File: src/rtl/btn_debounce.sv
// btn_debounce: conditions raw push-button inputs into clean signals.
// Each button is synchronised to CLK, debounced on a shared prescaler tick, and
// produces a debounced level, one-cycle press/release pulses and auto-repeat
// pulses while held.
//
// Ports:
//   CLK          system clock
//   RST          asynchronous active-high reset
//   BTN          raw button inputs (1 = pressed), asynchronous to CLK
//   BTN_LVL      debounced level
//   BTN_PRESS    one-cycle pulse on an accepted 0->1
//   BTN_RELEASE  one-cycle pulse on an accepted 1->0
//   BTN_REP      one-cycle auto-repeat pulse while held
//   TICK         prescaler tick, high one cycle every 2^DIV_W cycles
module btn_debounce #(
   parameter int unsigned N_BTN      = 4,
   parameter int unsigned DIV_W      = 17,
   parameter int unsigned STABLE     = 4,
   parameter int unsigned HOLD_TICKS = 64,
   parameter int unsigned REP_TICKS  = 16
) (
   input  logic             CLK,
   input  logic             RST,
   input  logic [N_BTN-1:0] BTN,
   output logic [N_BTN-1:0] BTN_LVL,
   output logic [N_BTN-1:0] BTN_PRESS,
   output logic [N_BTN-1:0] BTN_RELEASE,
   output logic [N_BTN-1:0] BTN_REP,
   output logic             TICK
);

   localparam int unsigned SW   = $clog2(STABLE + 1);
   localparam int unsigned RMAX = (HOLD_TICKS > REP_TICKS) ? HOLD_TICKS : REP_TICKS;
   localparam int unsigned RW   = (RMAX > 1) ? $clog2(RMAX) : 1;

   localparam logic [SW-1:0] STABLE_LAST = SW'(STABLE - 1);
   localparam logic [RW-1:0] HOLD_LAST   = RW'(HOLD_TICKS - 1);
   localparam logic [RW-1:0] REP_LAST    = RW'(REP_TICKS - 1);

   typedef enum logic [1:0] {StIdle, StHold, StRepeat} rep_state_e;

   // Prescaler: TICK follows the all-ones count by one register stage.
   logic [DIV_W-1:0] div_q;
   logic             tick_q;

   always_ff @(posedge CLK or posedge RST) begin
      if (RST) begin
         div_q  <= '0;
         tick_q <= 1'b0;
      end else begin
         div_q  <= div_q + DIV_W'(1);
         tick_q <= &div_q;
      end
   end

   assign TICK = tick_q;

   // Two-flop synchroniser; only s2_q feeds the debounce logic.
   logic [N_BTN-1:0] s1_q;
   logic [N_BTN-1:0] s2_q;

   always_ff @(posedge CLK or posedge RST) begin
      if (RST) begin
         s1_q <= '0;
         s2_q <= '0;
      end else begin
         s1_q <= BTN;
         s2_q <= s1_q;
      end
   end

   for (genvar i = 0; i < N_BTN; i++) begin : g_btn
      logic [SW-1:0] stab_q;
      logic          lvl_q;
      logic          press_q;
      logic          release_q;
      logic          accept;
      logic          acc_press;
      logic          acc_release;
      rep_state_e    state_q, state_d;
      logic [RW-1:0] rcnt_q, rcnt_d;
      logic          rep_q, rep_d;

      // Accept on the STABLE-th consecutive differing tick sample.
      assign accept      = tick_q && (s2_q[i] != lvl_q) && (stab_q == STABLE_LAST);
      assign acc_press   = accept && s2_q[i];
      assign acc_release = accept && !s2_q[i];

      always_ff @(posedge CLK or posedge RST) begin
         if (RST) begin
            stab_q    <= '0;
            lvl_q     <= 1'b0;
            press_q   <= 1'b0;
            release_q <= 1'b0;
         end else begin
            press_q   <= acc_press;
            release_q <= acc_release;
            if (tick_q) begin
               // Agreeing sample restarts the run; acceptance also clears it.
               if ((s2_q[i] == lvl_q) || accept) begin
                  stab_q <= '0;
               end else begin
                  stab_q <= stab_q + SW'(1);
               end
               if (accept) begin
                  lvl_q <= s2_q[i];
               end
            end
         end
      end

      always_ff @(posedge CLK or posedge RST) begin
         if (RST) begin
            state_q <= StIdle;
            rcnt_q  <= '0;
            rep_q   <= 1'b0;
         end else begin
            state_q <= state_d;
            rcnt_q  <= rcnt_d;
            rep_q   <= rep_d;
         end
      end

      // Release is tested before the tick count, so it wins over a due repeat.
      always_comb begin
         state_d = state_q;
         rcnt_d  = rcnt_q;
         rep_d   = 1'b0;
         unique case (state_q)
            StIdle: begin
               if (acc_press) begin
                  state_d = StHold;
                  rcnt_d  = '0;
               end
            end
            StHold: begin
               if (acc_release) begin
                  state_d = StIdle;
                  rcnt_d  = '0;
               end else if (tick_q) begin
                  if (rcnt_q == HOLD_LAST) begin
                     rep_d   = 1'b1;
                     state_d = StRepeat;
                     rcnt_d  = '0;
                  end else begin
                     rcnt_d = rcnt_q + RW'(1);
                  end
               end
            end
            StRepeat: begin
               if (acc_release) begin
                  state_d = StIdle;
                  rcnt_d  = '0;
               end else if (tick_q) begin
                  if (rcnt_q == REP_LAST) begin
                     rep_d  = 1'b1;
                     rcnt_d = '0;
                  end else begin
                     rcnt_d = rcnt_q + RW'(1);
                  end
               end
            end
            default: begin
               state_d = StIdle;
               rcnt_d  = '0;
            end
         endcase
      end

      assign BTN_LVL[i]     = lvl_q;
      assign BTN_PRESS[i]   = press_q;
      assign BTN_RELEASE[i] = release_q;
      assign BTN_REP[i]     = rep_q;
   end

endmodule

File: config.mk
export PLATFORM = asap7
export DESIGN_NAME = btn_debounce
export DESIGN_NICKNAME = d
export VERILOG_FILES = /design/src/rtl/btn_debounce.sv
export SDC_FILE = /design/constraint.sdc
export NUM_CORES = 1
export LEC_CHECK = 0
export BUFFER_PORTS_ARGS = -buffer_cell BUFx3_ASAP7_75t_R
export CAP_MARGIN = 20
export CORE_UTILIZATION = 40
export CORNER = TC
export DETAILED_ROUTE_END_ITERATION = 10
export PLACE_DENSITY = 0.57
export SYNTH_ARGS = -nofsm -noshare
export SYNTH_HDL_FRONTEND = slang
export SYNTH_SLANG_ARGS = --single-unit
export TNS_END_PERCENT = 10
File: constraint.sdc
# times in ps, capacitances in fF
create_clock -name CLK -period 350 [get_ports CLK]
set_input_delay 52.5 -clock CLK [delete_from_list [all_inputs] [get_ports CLK]]
set_output_delay 52.5 -clock CLK [all_outputs]
set_load 5 [all_outputs]
-- Word-level counts from Yosys, hierarchy flattened
Index checks and enable logic that the tools add are counted.
- bits in registers: 86
- bits in latches: 0
- memory bits (writable): 0
- bits in read-only memories: 0
- output and inout port bits: 17
- memories kept: 0
- add/subtract/negate cells: 9
- $mul: 0
- div/mod/pow operators: 0
- magnitude comparators: 0
- eq/ne operators: 48
- shift operators: 0
- multiplexer cells: 88
- bitwise operators: 0
- reduce and logical (&&, ||, !) cells: 41
- operators by type and width (operator ; count):
    $mux W6 ; 28
    $pmux W6 S3 ; 4
    $mux W2 ; 20
    $ne A3 B3 Y1 const B ; 12
    $add A6 B1 Y6 const B ; 4
    $eq A6 B4 Y1 const B ; 4
    $eq A6 B6 Y1 const B ; 4
    $mux W1 ; 24
    $pmux W2 S3 ; 4
    $add A17 B1 Y17 const B ; 1
    $reduce_and A17 Y1 ; 1
    $logic_and A1 B1 Y1 ; 16
    $ne A2 B2 Y1 const B ; 8
    $reduce_and A4 Y1 ; 4
    $add A3 B1 Y3 const B ; 4
    $eq A3 B2 Y1 const B ; 4
    $mux W3 ; 4
    $reduce_and A3 Y1 ; 4
    $eq A2 B1 Y1 const B ; 4
    $eq A2 B2 Y1 const B ; 4
    $logic_not A2 Y1 ; 4
    $pmux W1 S2 ; 4
    $reduce_and A2 Y1 ; 4
    $eq A1 B1 Y1 ; 4
    other kinds (3) ; 12

-- Logic depth before layout (Yosys ltp)
Gate-level depths: netlist (run 1).
- depth after elaboration: 6
- depth in mapped cells: 6
- mapped depth without buffers: 6

-- Worst setup path before layout (run 1)
No wires, ideal clock.
- path kind: register to register
- start: register div_q[0]
- end: register div_q[16]
- arrival: 339.6 ps
- required time: 331.1 ps
- setup slack: -8.5 ps
- stages on the path, launching flop included: 6
- buffers on the path: 0
- clock period less this slack: 358.5 ps
- cell sequence: DFFASRHQNx1 OR5x1 OR5x1 OR4x1 OR5x1 XOR2x2
- word-level cells in the longest chain between the ends: 1
- RTL lines (item ; line ; source):
    from (decl) ; 43 ; logic [DIV_W-1:0] div_q;
    from (signal assigned) ; 51 ; div_q <= div_q + DIV_W'(1);
    $add A17 B1 Y17 ; 51 ;
No other way between the ends.
A chain may end at the register's enable or synchronous reset.

-- Final worst setup path (run 1)
- start: register div_q[4]
- end: register div_q[14]
The elaborated chain is that of the path after synthesis.

==> results of run 1 <==
-- cell families after synthesis --
kind of cell | after synthesis | share of synthesized area
buffers and inverters | 98 | 0.0779
AOI/OAI and AO/OA | 103 | 0.174
other | 1 | 0.000684
and+or+nand+nor | 130 | 0.188
adders and majority gates | 1 | 0.00205
DFF | 86 | 0.510
xor gates and xnor gates | 19 | 0.0476
-- synth_stat cells, types with 4 or more instances --
| master | number |
|---|---|
| OR5x1 | 11 |
| OA21x2 | 15 |
| AND4x1 | 8 |
| OA211x2 | 17 |
| DFFASRHQNx1 | 86 |
| AO22x1 | 7 |
| INVx1 | 74 |
| OR2x2 | 11 |
| AO21x1 | 37 |
| XOR2x2 | 19 |
| NAND2x1 | 10 |
| OA22x2 | 5 |
| AOI21x1 | 4 |
| BUFx2 | 24 |
| AND2x2 | 17 |
| OR3x1 | 19 |
| NOR2x1 | 17 |
| OAI21x1 | 13 |
| AND3x1 | 24 |
| OR4x1 | 9 |
| AND5x1 | 4 |
-- worst paths after layout --
check	start	to	slack, ps	cells past startpoint
min in group CLK	BTN[2]	s1_q[2]	17	3
worst max register to register	div_q[4]	div_q[14]	8	6
worst min register to register	s1_q[0]	s2_q[0]	46	1
worst min-delay path	RST	s1_q[1]	17	2
max in group asynchronous	RST	g_btn[2].rcnt_q[5]	233	3
worst max-delay path	div_q[4]	div_q[14]	8	6
-- sequential cells by signal, indices dropped and copies added (netlist names) --
| register | flops |
|---|---|
| s2_q | 4 |
| g_btn.press_q | 4 |
| g_btn.stab_q | 12 |
| div_q | 17 |
| g_btn.lvl_q | 4 |
| g_btn.rep_q | 4 |
| TICK | 1 |
| g_btn.release_q | 4 |
| g_btn.state_q | 8 |
| s1_q | 4 |
| g_btn.rcnt_q | 24 |
-- metal layers --
layer  vias up  track usage  share of wire
M4          23       0.0168          0.060
M2        2388        0.144           0.43
M5           0       0.0223          0.025
M6           0            0              0
M7           -            0              0
M3         152        0.117           0.49
M1        1621            -              -
-- where the power goes --
part	switching (mW)	total, mW	internal, mW	leakage (nW)
clock network	0.0961	0.179	0.0828	2.13
registers	0.000807	0.167	0.166	12.6
logic	0.0141	0.0182	0.00405	41.5
total	0.111	0.364	0.253	56.2
-- what timing repair did --
action	in CTS	in global routing
endpoints found under the hold margin	4	0
hold buffers	8	0
endpoints found under the setup margin	0	1
-- layout make-up --
type	instances	share of cell area
clock buffers	13	0.0209
clock inverters	2	0.00236
inverters	74	0.0439
multi-input cells	253	0.356
flip-flops and latches	86	0.441
well taps	92	0.0363
tie cells	86	0.0508
repair buffers	42	0.0489
-- stage by stage --
step	utilization	hold WS, ps
2_1_floorplan	-	42.1
3_3_place_gp	0.459	47.5
3_5_place_dp	0.459	47.4
4_1_cts	0.473	14.7
5_1_grt	0.473	10.9
6_report	0.473	16.8
==> results.ini, run 1 <==
[place]
portBuffers = 22
place_inst = 625
post-place-ws_ps = 10.3
place_area_um2 = 71.7
hpwl_um = 724
gp_congestion = 0.549

[clock_network]
cts_tree = built
cts_resized = 0
cts.clk_slew.worst_paths_ps = 23
clock_latency_ps = 65
cts_root_buf = BUFx4
numCtsBuffers = 9
postCtsSetupBuffers = 0
cts_max_path_buffers = 2
h-tree-depth = 3
clock_sinks = 86

[floorplan]
dieWidth_um = 14.6
rows = 46
die_h_um = 14.6
coreArea_um2 = 156
fp.dieArea_um2 = 215
ios = 23
start_util = 0.409

[grt]
grt_pass1_vias = 3853
gr-total-overflow = 0
grt_pass1_wl_um = 1700
grt_util_all_layers = 0.0609
grt_max_degree = 36

[critical_path]
endpoint_kind = register
crit_path_start_kind = register
cpMaxStageDelayCell = DFFASRHQNx1
crit_path_max_incr_delay_ps = 66
worst-endpoint-required_ps = 398
critPathMaxFanout = 4
crit_arrival_ps = 390
critical_path.cell_chain = OR5x1 -> OR5x1 -> OR4x1 -> BUFx3 -> OR3x1 -> XOR2x2
crit_top_cell = OR5x1
critPathKind = reg2reg
cp_top_family = simple AND/OR/NAND/NOR gates
crit_buf_inv = 1

[synthesis]
yosys.area.top_type = DFFASRHQNx1
yosys-top-cells-area = DFFASRHQNx1 51%, AO21x1 5.1%, INVx1 5.1%
async_flop_share = 1.00
synth-seq-area-share = 0.510
synth.avg_cell_area_um2 = 0.146
ys_warn_count = 1
ys_ff_latch = 86
synth_top_area_frac = 0.510
synthCells = 438
ys_types = 28
synthFlopType = DFFASRHQNx1
synthesis.area_um2 = 64.0

[detailed_routing]
routedWlPerCell_um = 1.56
wl_m3_um = 490
drt-pass1-iter-count = 3
wirelength_um = 1010
drc_errors = 0
vias = 4184
wl_m2_um = 431
drtIter0Drc = 104
vias_per_cell = 6.46
antenna_left = 0
wl_m4_um = 60

[timing]
max_slew_margin = 0.496
rsz0062_at_grt = no
setup_viol = 0
report.final.hold_viol_count = 0
period_minus_slack_ps = 342
worst_slack_ps = 7.75
tightest_slew_ps = 161
period_share = 0.978
fin_tns_setup_ps = 0
finClkSkew_ps = 4.48
finalMaxSlewViolations = 0
fmax_mhz = 2920

[cells_and_area]
multi_input_area_um2 = 26.3
post-route-cell-area_um2 = 74.0
fin_cells = 648
final-seq-area_um2 = 32.6
layout-drive-gt1-share = 0.257
final_nets = 558
diodes = 0
syn_to_final_growth_pct = 15.6
layout_common_cells = 86 x DFFASRHQNx1, 86 x TIEHIx1, 73 x INVx1
fill_cells = 832

[pwr]
power_density_nw_per_um2 = 4920
vdd_drop_max_mv = 2.07
finalPower_mw = 0.364
leakagePower_nw = 56.2

[hold_path]
hold_class = in2async

[flow_run]
max_cap_violations = 0

[outcome]
status = complete, no violations

Note: power is estimated with default switching activity, not from simulation.
==> inputs of run 2 (changes only) <==
--- a/config.mk
+++ b/config.mk
@@ -5,7 +5,8 @@
 export SDC_FILE = /design/constraint.sdc
 export NUM_CORES = 1
 export LEC_CHECK = 0
-export BUFFER_PORTS_ARGS = -buffer_cell BUFx3_ASAP7_75t_R
+export ABC_CLOCK_PERIOD_IN_PS = 350
+export BUFFER_PORTS_ARGS = -buffer_cell BUFx2_ASAP7_75t_R
 export CAP_MARGIN = 20
 export CORE_UTILIZATION = 40
 export CORNER = TC
==> run 2 against run 1 <==
Sequential share of layout area rose by 0.50 points. Maximum frequency rose by 2.1%. Sequential power barely moved. Clock-buffer cell count fell by 1. Hold slack improved by 3.6 ps. Clock skew rose by 0.075 ps. Global-route usage barely moved. Clock power fell by 13%.
==> results.ini, run 2 (synthesis gave the netlist of run 1 again) <==
[timing]
fin_tns_setup_ps = 0  ; unchanged
max_slew_margin = 0.529  ; was 0.496
setup_viol = 0  ; unchanged
rsz0062_at_grt = no  ; unchanged
period_minus_slack_ps = 335  ; was 342 ps
fin_hold_ws_ps = 20.3  ; was 16.8 ps
period_share = 0.958  ; was 0.978
report.final.hold_viol_count = 0  ; unchanged
finalMaxSlewViolations = 0  ; unchanged
finClkSkew_ps = 4.56  ; was 4.48 ps
fmax_mhz = 2980  ; was 2920 MHz
tightest_slew_ps = 151  ; was 161 ps

[critical_path]
crit_arrival_ps = 383  ; was 390 ps
cpMaxStageDelayCell = DFFASRHQNx1  ; unchanged
r2r_end = div_q[16]  ; was div_q[14]
crit_top_cell = OR5x1  ; unchanged
crit_path_start_kind = register  ; unchanged
critPathKind = reg2reg  ; unchanged
worst-endpoint-required_ps = 398  ; about the same
reg2reg_from = div_q[3]  ; was div_q[4]
r2r_slack_ps = 15  ; was 8 ps
critPathMaxFanout = 3  ; was 4
ff2ff_path_depth = 5  ; was 6
critPathCapture = div_q[16]  ; was div_q[14]
critical_path.cell_chain = OR5x1 -> OR5x1 -> OR4x1 -> OR5x1 -> XOR2x2  ; was OR5x1 -> OR5x1 -> OR4x1 -> BUFx3 -> OR3x1 -> XOR2x2
endpoint_kind = register  ; unchanged
critPathLaunch = div_q[3]  ; was div_q[4]
crit_path_max_incr_delay_ps = 69  ; was 66 ps

[detailed_routing]
drt-pass1-iter-count = 3  ; unchanged
antenna_left = 0  ; unchanged
vias = 4154  ; was 4,184
vias_per_cell = 6.44  ; was 6.46
wirelength_um = 1010  ; about the same
drc_errors = 0  ; unchanged
wl_m2_um = 425  ; was 431 µm
wl_m4_um = 59  ; was 60 µm
wl_m3_um = 497  ; was 490 µm
routedWlPerCell_um = 1.56  ; about the same
drtIter0Drc = 122  ; was 104

[pwr]
power_density_nw_per_um2 = 4660  ; was 4920 nW/µm²
power_frac_comb = 0.052  ; was 0.050
power_switching_mw = 0.105  ; was 0.111 mW
p_sw_frac = 0.309  ; was 0.305
p_int_mw = 0.235  ; was 0.253 mW
seqPwrFrac = 0.491  ; was 0.459
p_clk_frac = 0.458  ; was 0.491
leakagePower_nw = 54.1  ; was 56.2 nW
vdd_drop_max_mv = 1.61  ; was 2.07 mV

[cells_and_area]
layout_common_cells = 86 x DFFASRHQNx1, 86 x TIEHIx1, 73 x INVx1  ; unchanged
diodes = 0  ; unchanged
final_util = 0.468  ; was 0.473
top_register = g_btn.rcnt_q  ; unchanged
reg.largest.list = g_btn.rcnt_q: 24 flops, div_q: 17 flops, g_btn.stab_q: 12 flops  ; unchanged
layout-drive-gt1-share = 0.253  ; was 0.257
post-route-cell-area_um2 = 73.1  ; was 74.0 µm²
syn_to_final_growth_pct = 14.3  ; was 15.6%
largest_reg_flops = 24  ; unchanged
fill_cells = 837  ; was 832
final_nets = 557  ; was 558

[grt]
grt_pass1_vias = 3811  ; was 3,853
gr-total-overflow = 0  ; unchanged
grt_max_degree = 48  ; was 36
grt_pass1_wl_um = 1700  ; about the same
grt_util_all_layers = 0.0605  ; was 0.0609

[floorplan]
fp.dieArea_um2 = 215  ; unchanged
start_util = 0.409  ; unchanged
dieWidth_um = 14.6  ; unchanged
ios = 23  ; unchanged
coreArea_um2 = 156  ; unchanged
die_h_um = 14.6  ; unchanged
rows = 46  ; unchanged

[flow_run]
max_cap_violations = 0  ; unchanged

[clock_network]
cts_root_buf = BUFx4  ; unchanged
cts_resized = 0  ; unchanged
cts.clk_slew.worst_paths_ps = 24  ; was 23 ps
postCtsSetupBuffers = 0  ; unchanged
cts_max_path_buffers = 2  ; unchanged
clock_latency_ps = 64  ; was 65 ps
clock_sinks = 86  ; unchanged
cts_tree = built  ; unchanged
h-tree-depth = 3  ; unchanged
numCtsBuffers = 9  ; unchanged

[place]
place_area_um2 = 71.2  ; was 71.7 µm²
gp_congestion = 0.581  ; was 0.549
portBuffers = 22  ; unchanged
hpwl_um = 716  ; was 724 µm

[hold_path]
hold_class = in2reg  ; was in2async

[outcome]
status = complete, no violations  ; unchanged

[run 2: cell types whose count changed in the layout (fill, tap and decap cells not counted), sizes merged]
cell and delta:
BUF -2, INV -1
[run 2: how the worst min path moves through the flow]
stage	from	to	slack [ps]	cells after the start
after floorplan	BTN[0]	s1_q[0]	42	0
after global placement	s1_q[1]	s2_q[1]	47	1
after detailed placement	s1_q[1]	s2_q[1]	47	1
after CTS	BTN[1]	s1_q[1]	0.8	2
after global routing	BTN[2]	s1_q[2]	15	3
final	BTN[0]	s1_q[0]	20	3
[run 2: final cells by class]
class	instances	area, µm²	area share
repair buffers	41	3.15	0.0431
inverters	74	3.25	0.0444
flip-flops and latches	86	32.6	0.446
well taps	92	2.68	0.0367
clock buffers	12	1.27	0.0173
clock inverters	1	0.0875	0.00120
multi-input cells	253	26.3	0.360
tie cells	86	3.76	0.0514
[run 2: through the flow]
stage / power [mW] / cells / setup slack, ps
6_report: 0.341 / 645 / 14.7
3_3_place_gp: 0.189 / 624 / 23.1
3_5_place_dp: 0.189 / 624 / 18.4
2_1_floorplan: 0.186 / 523 / -8.52
4_1_cts: 0.346 / 641 / 13.7
5_1_grt: 0.357 / 645 / 5.34
[run 2: critical path: cells and delay by family (launching register included)]
kind | cells | cell delay [ps]
AND/OR/NAND/NOR | 4 | 212
flip-flops | 1 | 69
XOR/XNOR | 1 | 38
[run 2: what timing repair did]
item,CTS,global route
hold endpoints to repair,4,4
hold buffers,4,4
setup endpoints to repair,0,0
[run 2: power groups by stage]
stage / sequential [mW] / combinational, mW / clock (mW)
after floorplan: 0.173 / 0.0131 / 0
after global placement: 0.173 / 0.0159 / 0
after detailed placement: 0.173 / 0.0160 / 0
after CTS: 0.167 / 0.0168 / 0.162
after global routing: 0.167 / 0.0194 / 0.170
final: 0.167 / 0.0176 / 0.156
[run 2: routing by layer]
layer / GRT usage / part of all wire / vias to the layer above
M1: - / - / 1617
M2: 0.141 / 0.42 / 2354
M3: 0.117 / 0.49 / 161
M4: 0.0166 / 0.059 / 22
M5: 0.0227 / 0.025 / 0
M6: 0 / 0 / 0
M7: 0 / 0 / -
==> inputs of run 3 (changes only) <==
--- a/config.mk
+++ b/config.mk
@@ -8,10 +8,10 @@
 export ABC_CLOCK_PERIOD_IN_PS = 350
 export BUFFER_PORTS_ARGS = -buffer_cell BUFx2_ASAP7_75t_R
 export CAP_MARGIN = 20
-export CORE_UTILIZATION = 40
+export CORE_UTILIZATION = 55
 export CORNER = TC
 export DETAILED_ROUTE_END_ITERATION = 10
-export PLACE_DENSITY = 0.57
+export PLACE_DENSITY = 0.74
 export SYNTH_ARGS = -nofsm -noshare
 export SYNTH_HDL_FRONTEND = slang
 export SYNTH_SLANG_ARGS = --single-unit
==> run 3 against run 2 <==
Sequential cell count unchanged. Final area is 0.20% lower. Die area is 24% lower. Register-to-register slack improved by 3 ps.
==> results.ini, run 3 (synthesis gave the netlist of run 1 again) <==
[clock_network]
cts_root_buf = BUFx4  ; unchanged
clock_latency_ps = 63  ; was 64 ps
cts_max_path_buffers = 2  ; unchanged
cts.clk_slew.worst_paths_ps = 24  ; about the same
h-tree-depth = 3  ; unchanged
numCtsBuffers = 9  ; unchanged
clock_sinks = 86  ; unchanged
cts_tree = built  ; unchanged
cts_resized = 0  ; unchanged

[grt]
grt_max_degree = 42  ; was 48
grt_pass1_vias = 3875  ; was 3,811
grt_util_all_layers = 0.0763  ; was 0.0605
gr-total-overflow = 0  ; unchanged
grt_pass1_wl_um = 1680  ; was 1700 µm

[timing]
fmax_mhz = 3010  ; was 2980 MHz
fin_hold_ws_ps = 4.13  ; was 20.3 ps
rsz0062_at_grt = no  ; unchanged
setup_viol = 0  ; unchanged
tightest_slew_ps = 140  ; was 151 ps
max_slew_margin = 0.563  ; was 0.529
period_share = 0.950  ; was 0.958
finClkSkew_ps = 3.98  ; was 4.56 ps
period_minus_slack_ps = 332  ; was 335 ps
finalMaxSlewViolations = 0  ; unchanged
report.final.hold_viol_count = 0  ; unchanged

[detailed_routing]
drt-pass1-iter-count = 3  ; unchanged
drc_errors = 0  ; unchanged
vias = 4135  ; was 4,154
wirelength_um = 956  ; was 1010 µm
antenna_left = 0  ; unchanged
routedWlPerCell_um = 1.51  ; was 1.56 µm
drtIter0Drc = 71  ; was 122
vias_per_cell = 6.53  ; was 6.44

[floorplan]
start_util = 0.565  ; was 0.409
die_h_um = 12.8  ; was 14.6 µm
rows = 39  ; was 46
fp.dieArea_um2 = 163  ; was 215 µm²
coreArea_um2 = 113  ; was 156 µm²
dieWidth_um = 12.8  ; was 14.6 µm
ios = 23  ; unchanged

[cells_and_area]
layout-drive-gt1-share = 0.256  ; was 0.253
reg.largest.list = g_btn.rcnt_q: 24 flops, div_q: 17 flops, g_btn.stab_q: 12 flops  ; unchanged
fill_cells = 622  ; was 837
layout_common_cells = 86 x DFFASRHQNx1, 86 x TIEHIx1, 73 x INVx1  ; unchanged
fin_cells = 633  ; was 645
diodes = 0  ; unchanged
top_register = g_btn.rcnt_q  ; unchanged
final_nets = 556  ; was 557
largest_reg_flops = 24  ; unchanged
syn_to_final_growth_pct = 14.1  ; was 14.3%
final_util = 0.645  ; was 0.468

[pwr]
leakagePower_nw = 54.4  ; was 54.1 nW
power_density_nw_per_um2 = 4830  ; was 4660 nW/µm²
vdd_drop_max_mv = 2.39  ; was 1.61 mV
finalPower_mw = 0.353  ; was 0.341 mW

[critical_path]
crit_path_start_kind = register  ; unchanged
cp_top_family = simple AND/OR/NAND/NOR gates  ; unchanged
crit_top_cell = OR5x1  ; unchanged
critical_path.cell_chain = OR5x1 -> OR5x1 -> OR4x1 -> OR5x1 -> XOR2x2  ; unchanged
crit_arrival_ps = 380  ; was 383 ps
crit_buf_inv = 0  ; unchanged
critPathKind = reg2reg  ; unchanged
critPathMaxFanout = 3  ; unchanged
worst-endpoint-required_ps = 397  ; was 398 ps
endpoint_kind = register  ; unchanged
cpMaxStageDelayCell = DFFASRHQNx1  ; unchanged
crit_path_max_incr_delay_ps = 69  ; about the same

[place]
hpwl_um = 705  ; was 716 µm
gp_congestion = 0.510  ; was 0.581
portBuffers = 22  ; unchanged
place_inst = 610  ; was 624

[outcome]
status = complete, no violations  ; unchanged

[flow_run]
max_cap_violations = 0  ; unchanged

[hold_path]
hold_class = in2reg  ; unchanged

==> run 3: cell types whose count changed in the layout (fill, tap and decap cells not counted), sizes merged <==
| cell | delta |
|---|---|
| INV | +2 |
==> run 3: worst paths after layout <==
path	from	endpoint	slack [ps]	cells past startpoint
setup / recovery	div_q[3]	div_q[16]	18	5
min in group asynchronous	RST	s1_q[0]	12	2
max in group asynchronous	RST	g_btn[1].rcnt_q[4]	238	3
hold reg to reg	s1_q[1]	s2_q[1]	46	1
setup reg to reg	div_q[3]	div_q[16]	18	5
hold / removal	BTN[1]	s1_q[1]	4	2
==> run 3: what timing repair did <==
action                                 in CTS  in global routing
hold buffers                                4                  3
endpoints found under the hold margin       4                  3
setup buffers                               0                  0
==> run 3: power breakdown <==
part | switching (mW) | internal [mW]
Combinational | 0.0140 | 0.00357
Sequential | 0.000821 | 0.166
Clock | 0.0937 | 0.0743
==> run 3: routing by layer <==
metal	share of wire	vias up	global-route usage	wire length, µm
M7	0	-	0	0
M4	0.076	26	0.0165	73
M1	-	1618	-	-
M5	0.019	0	0.0246	18
M2	0.38	2299	0.177	367
M3	0.52	192	0.157	496
M6	0	0	0	0
==> run 3: metrics by stage <==
step                      setup WS, ps  cell area [µm²]  setup TNS (ps)
after floorplan                  -8.52             67.7           -8.52
after global placement            23.5             70.9               0
after detailed placement          20.7             70.9               0
after CTS                         16.7             72.8               0
after global routing              7.70             73.0               0
final                             17.6             73.0               0
==> run 3: layout make-up <==
cell class              instances  area [µm²]  area share
clock inverters                 3       0.219     0.00300
flip-flops and latches         86        32.6       0.447
inverters                      74        3.25      0.0445
multi-input cells             253        26.3       0.361
repair buffers                 40        3.13      0.0429
well taps                      78        2.27      0.0312
clock buffers                  13        1.41      0.0194
tie cells                      86        3.76      0.0515
==> run 3: worst register-to-register path, stage by stage, from the launching register on <==
cell and delay [ps]:
DFFASRHQNx1 69, OR5x1 54, OR5x1 53, OR4x1 46
OR5x1 57, XOR2x2 38
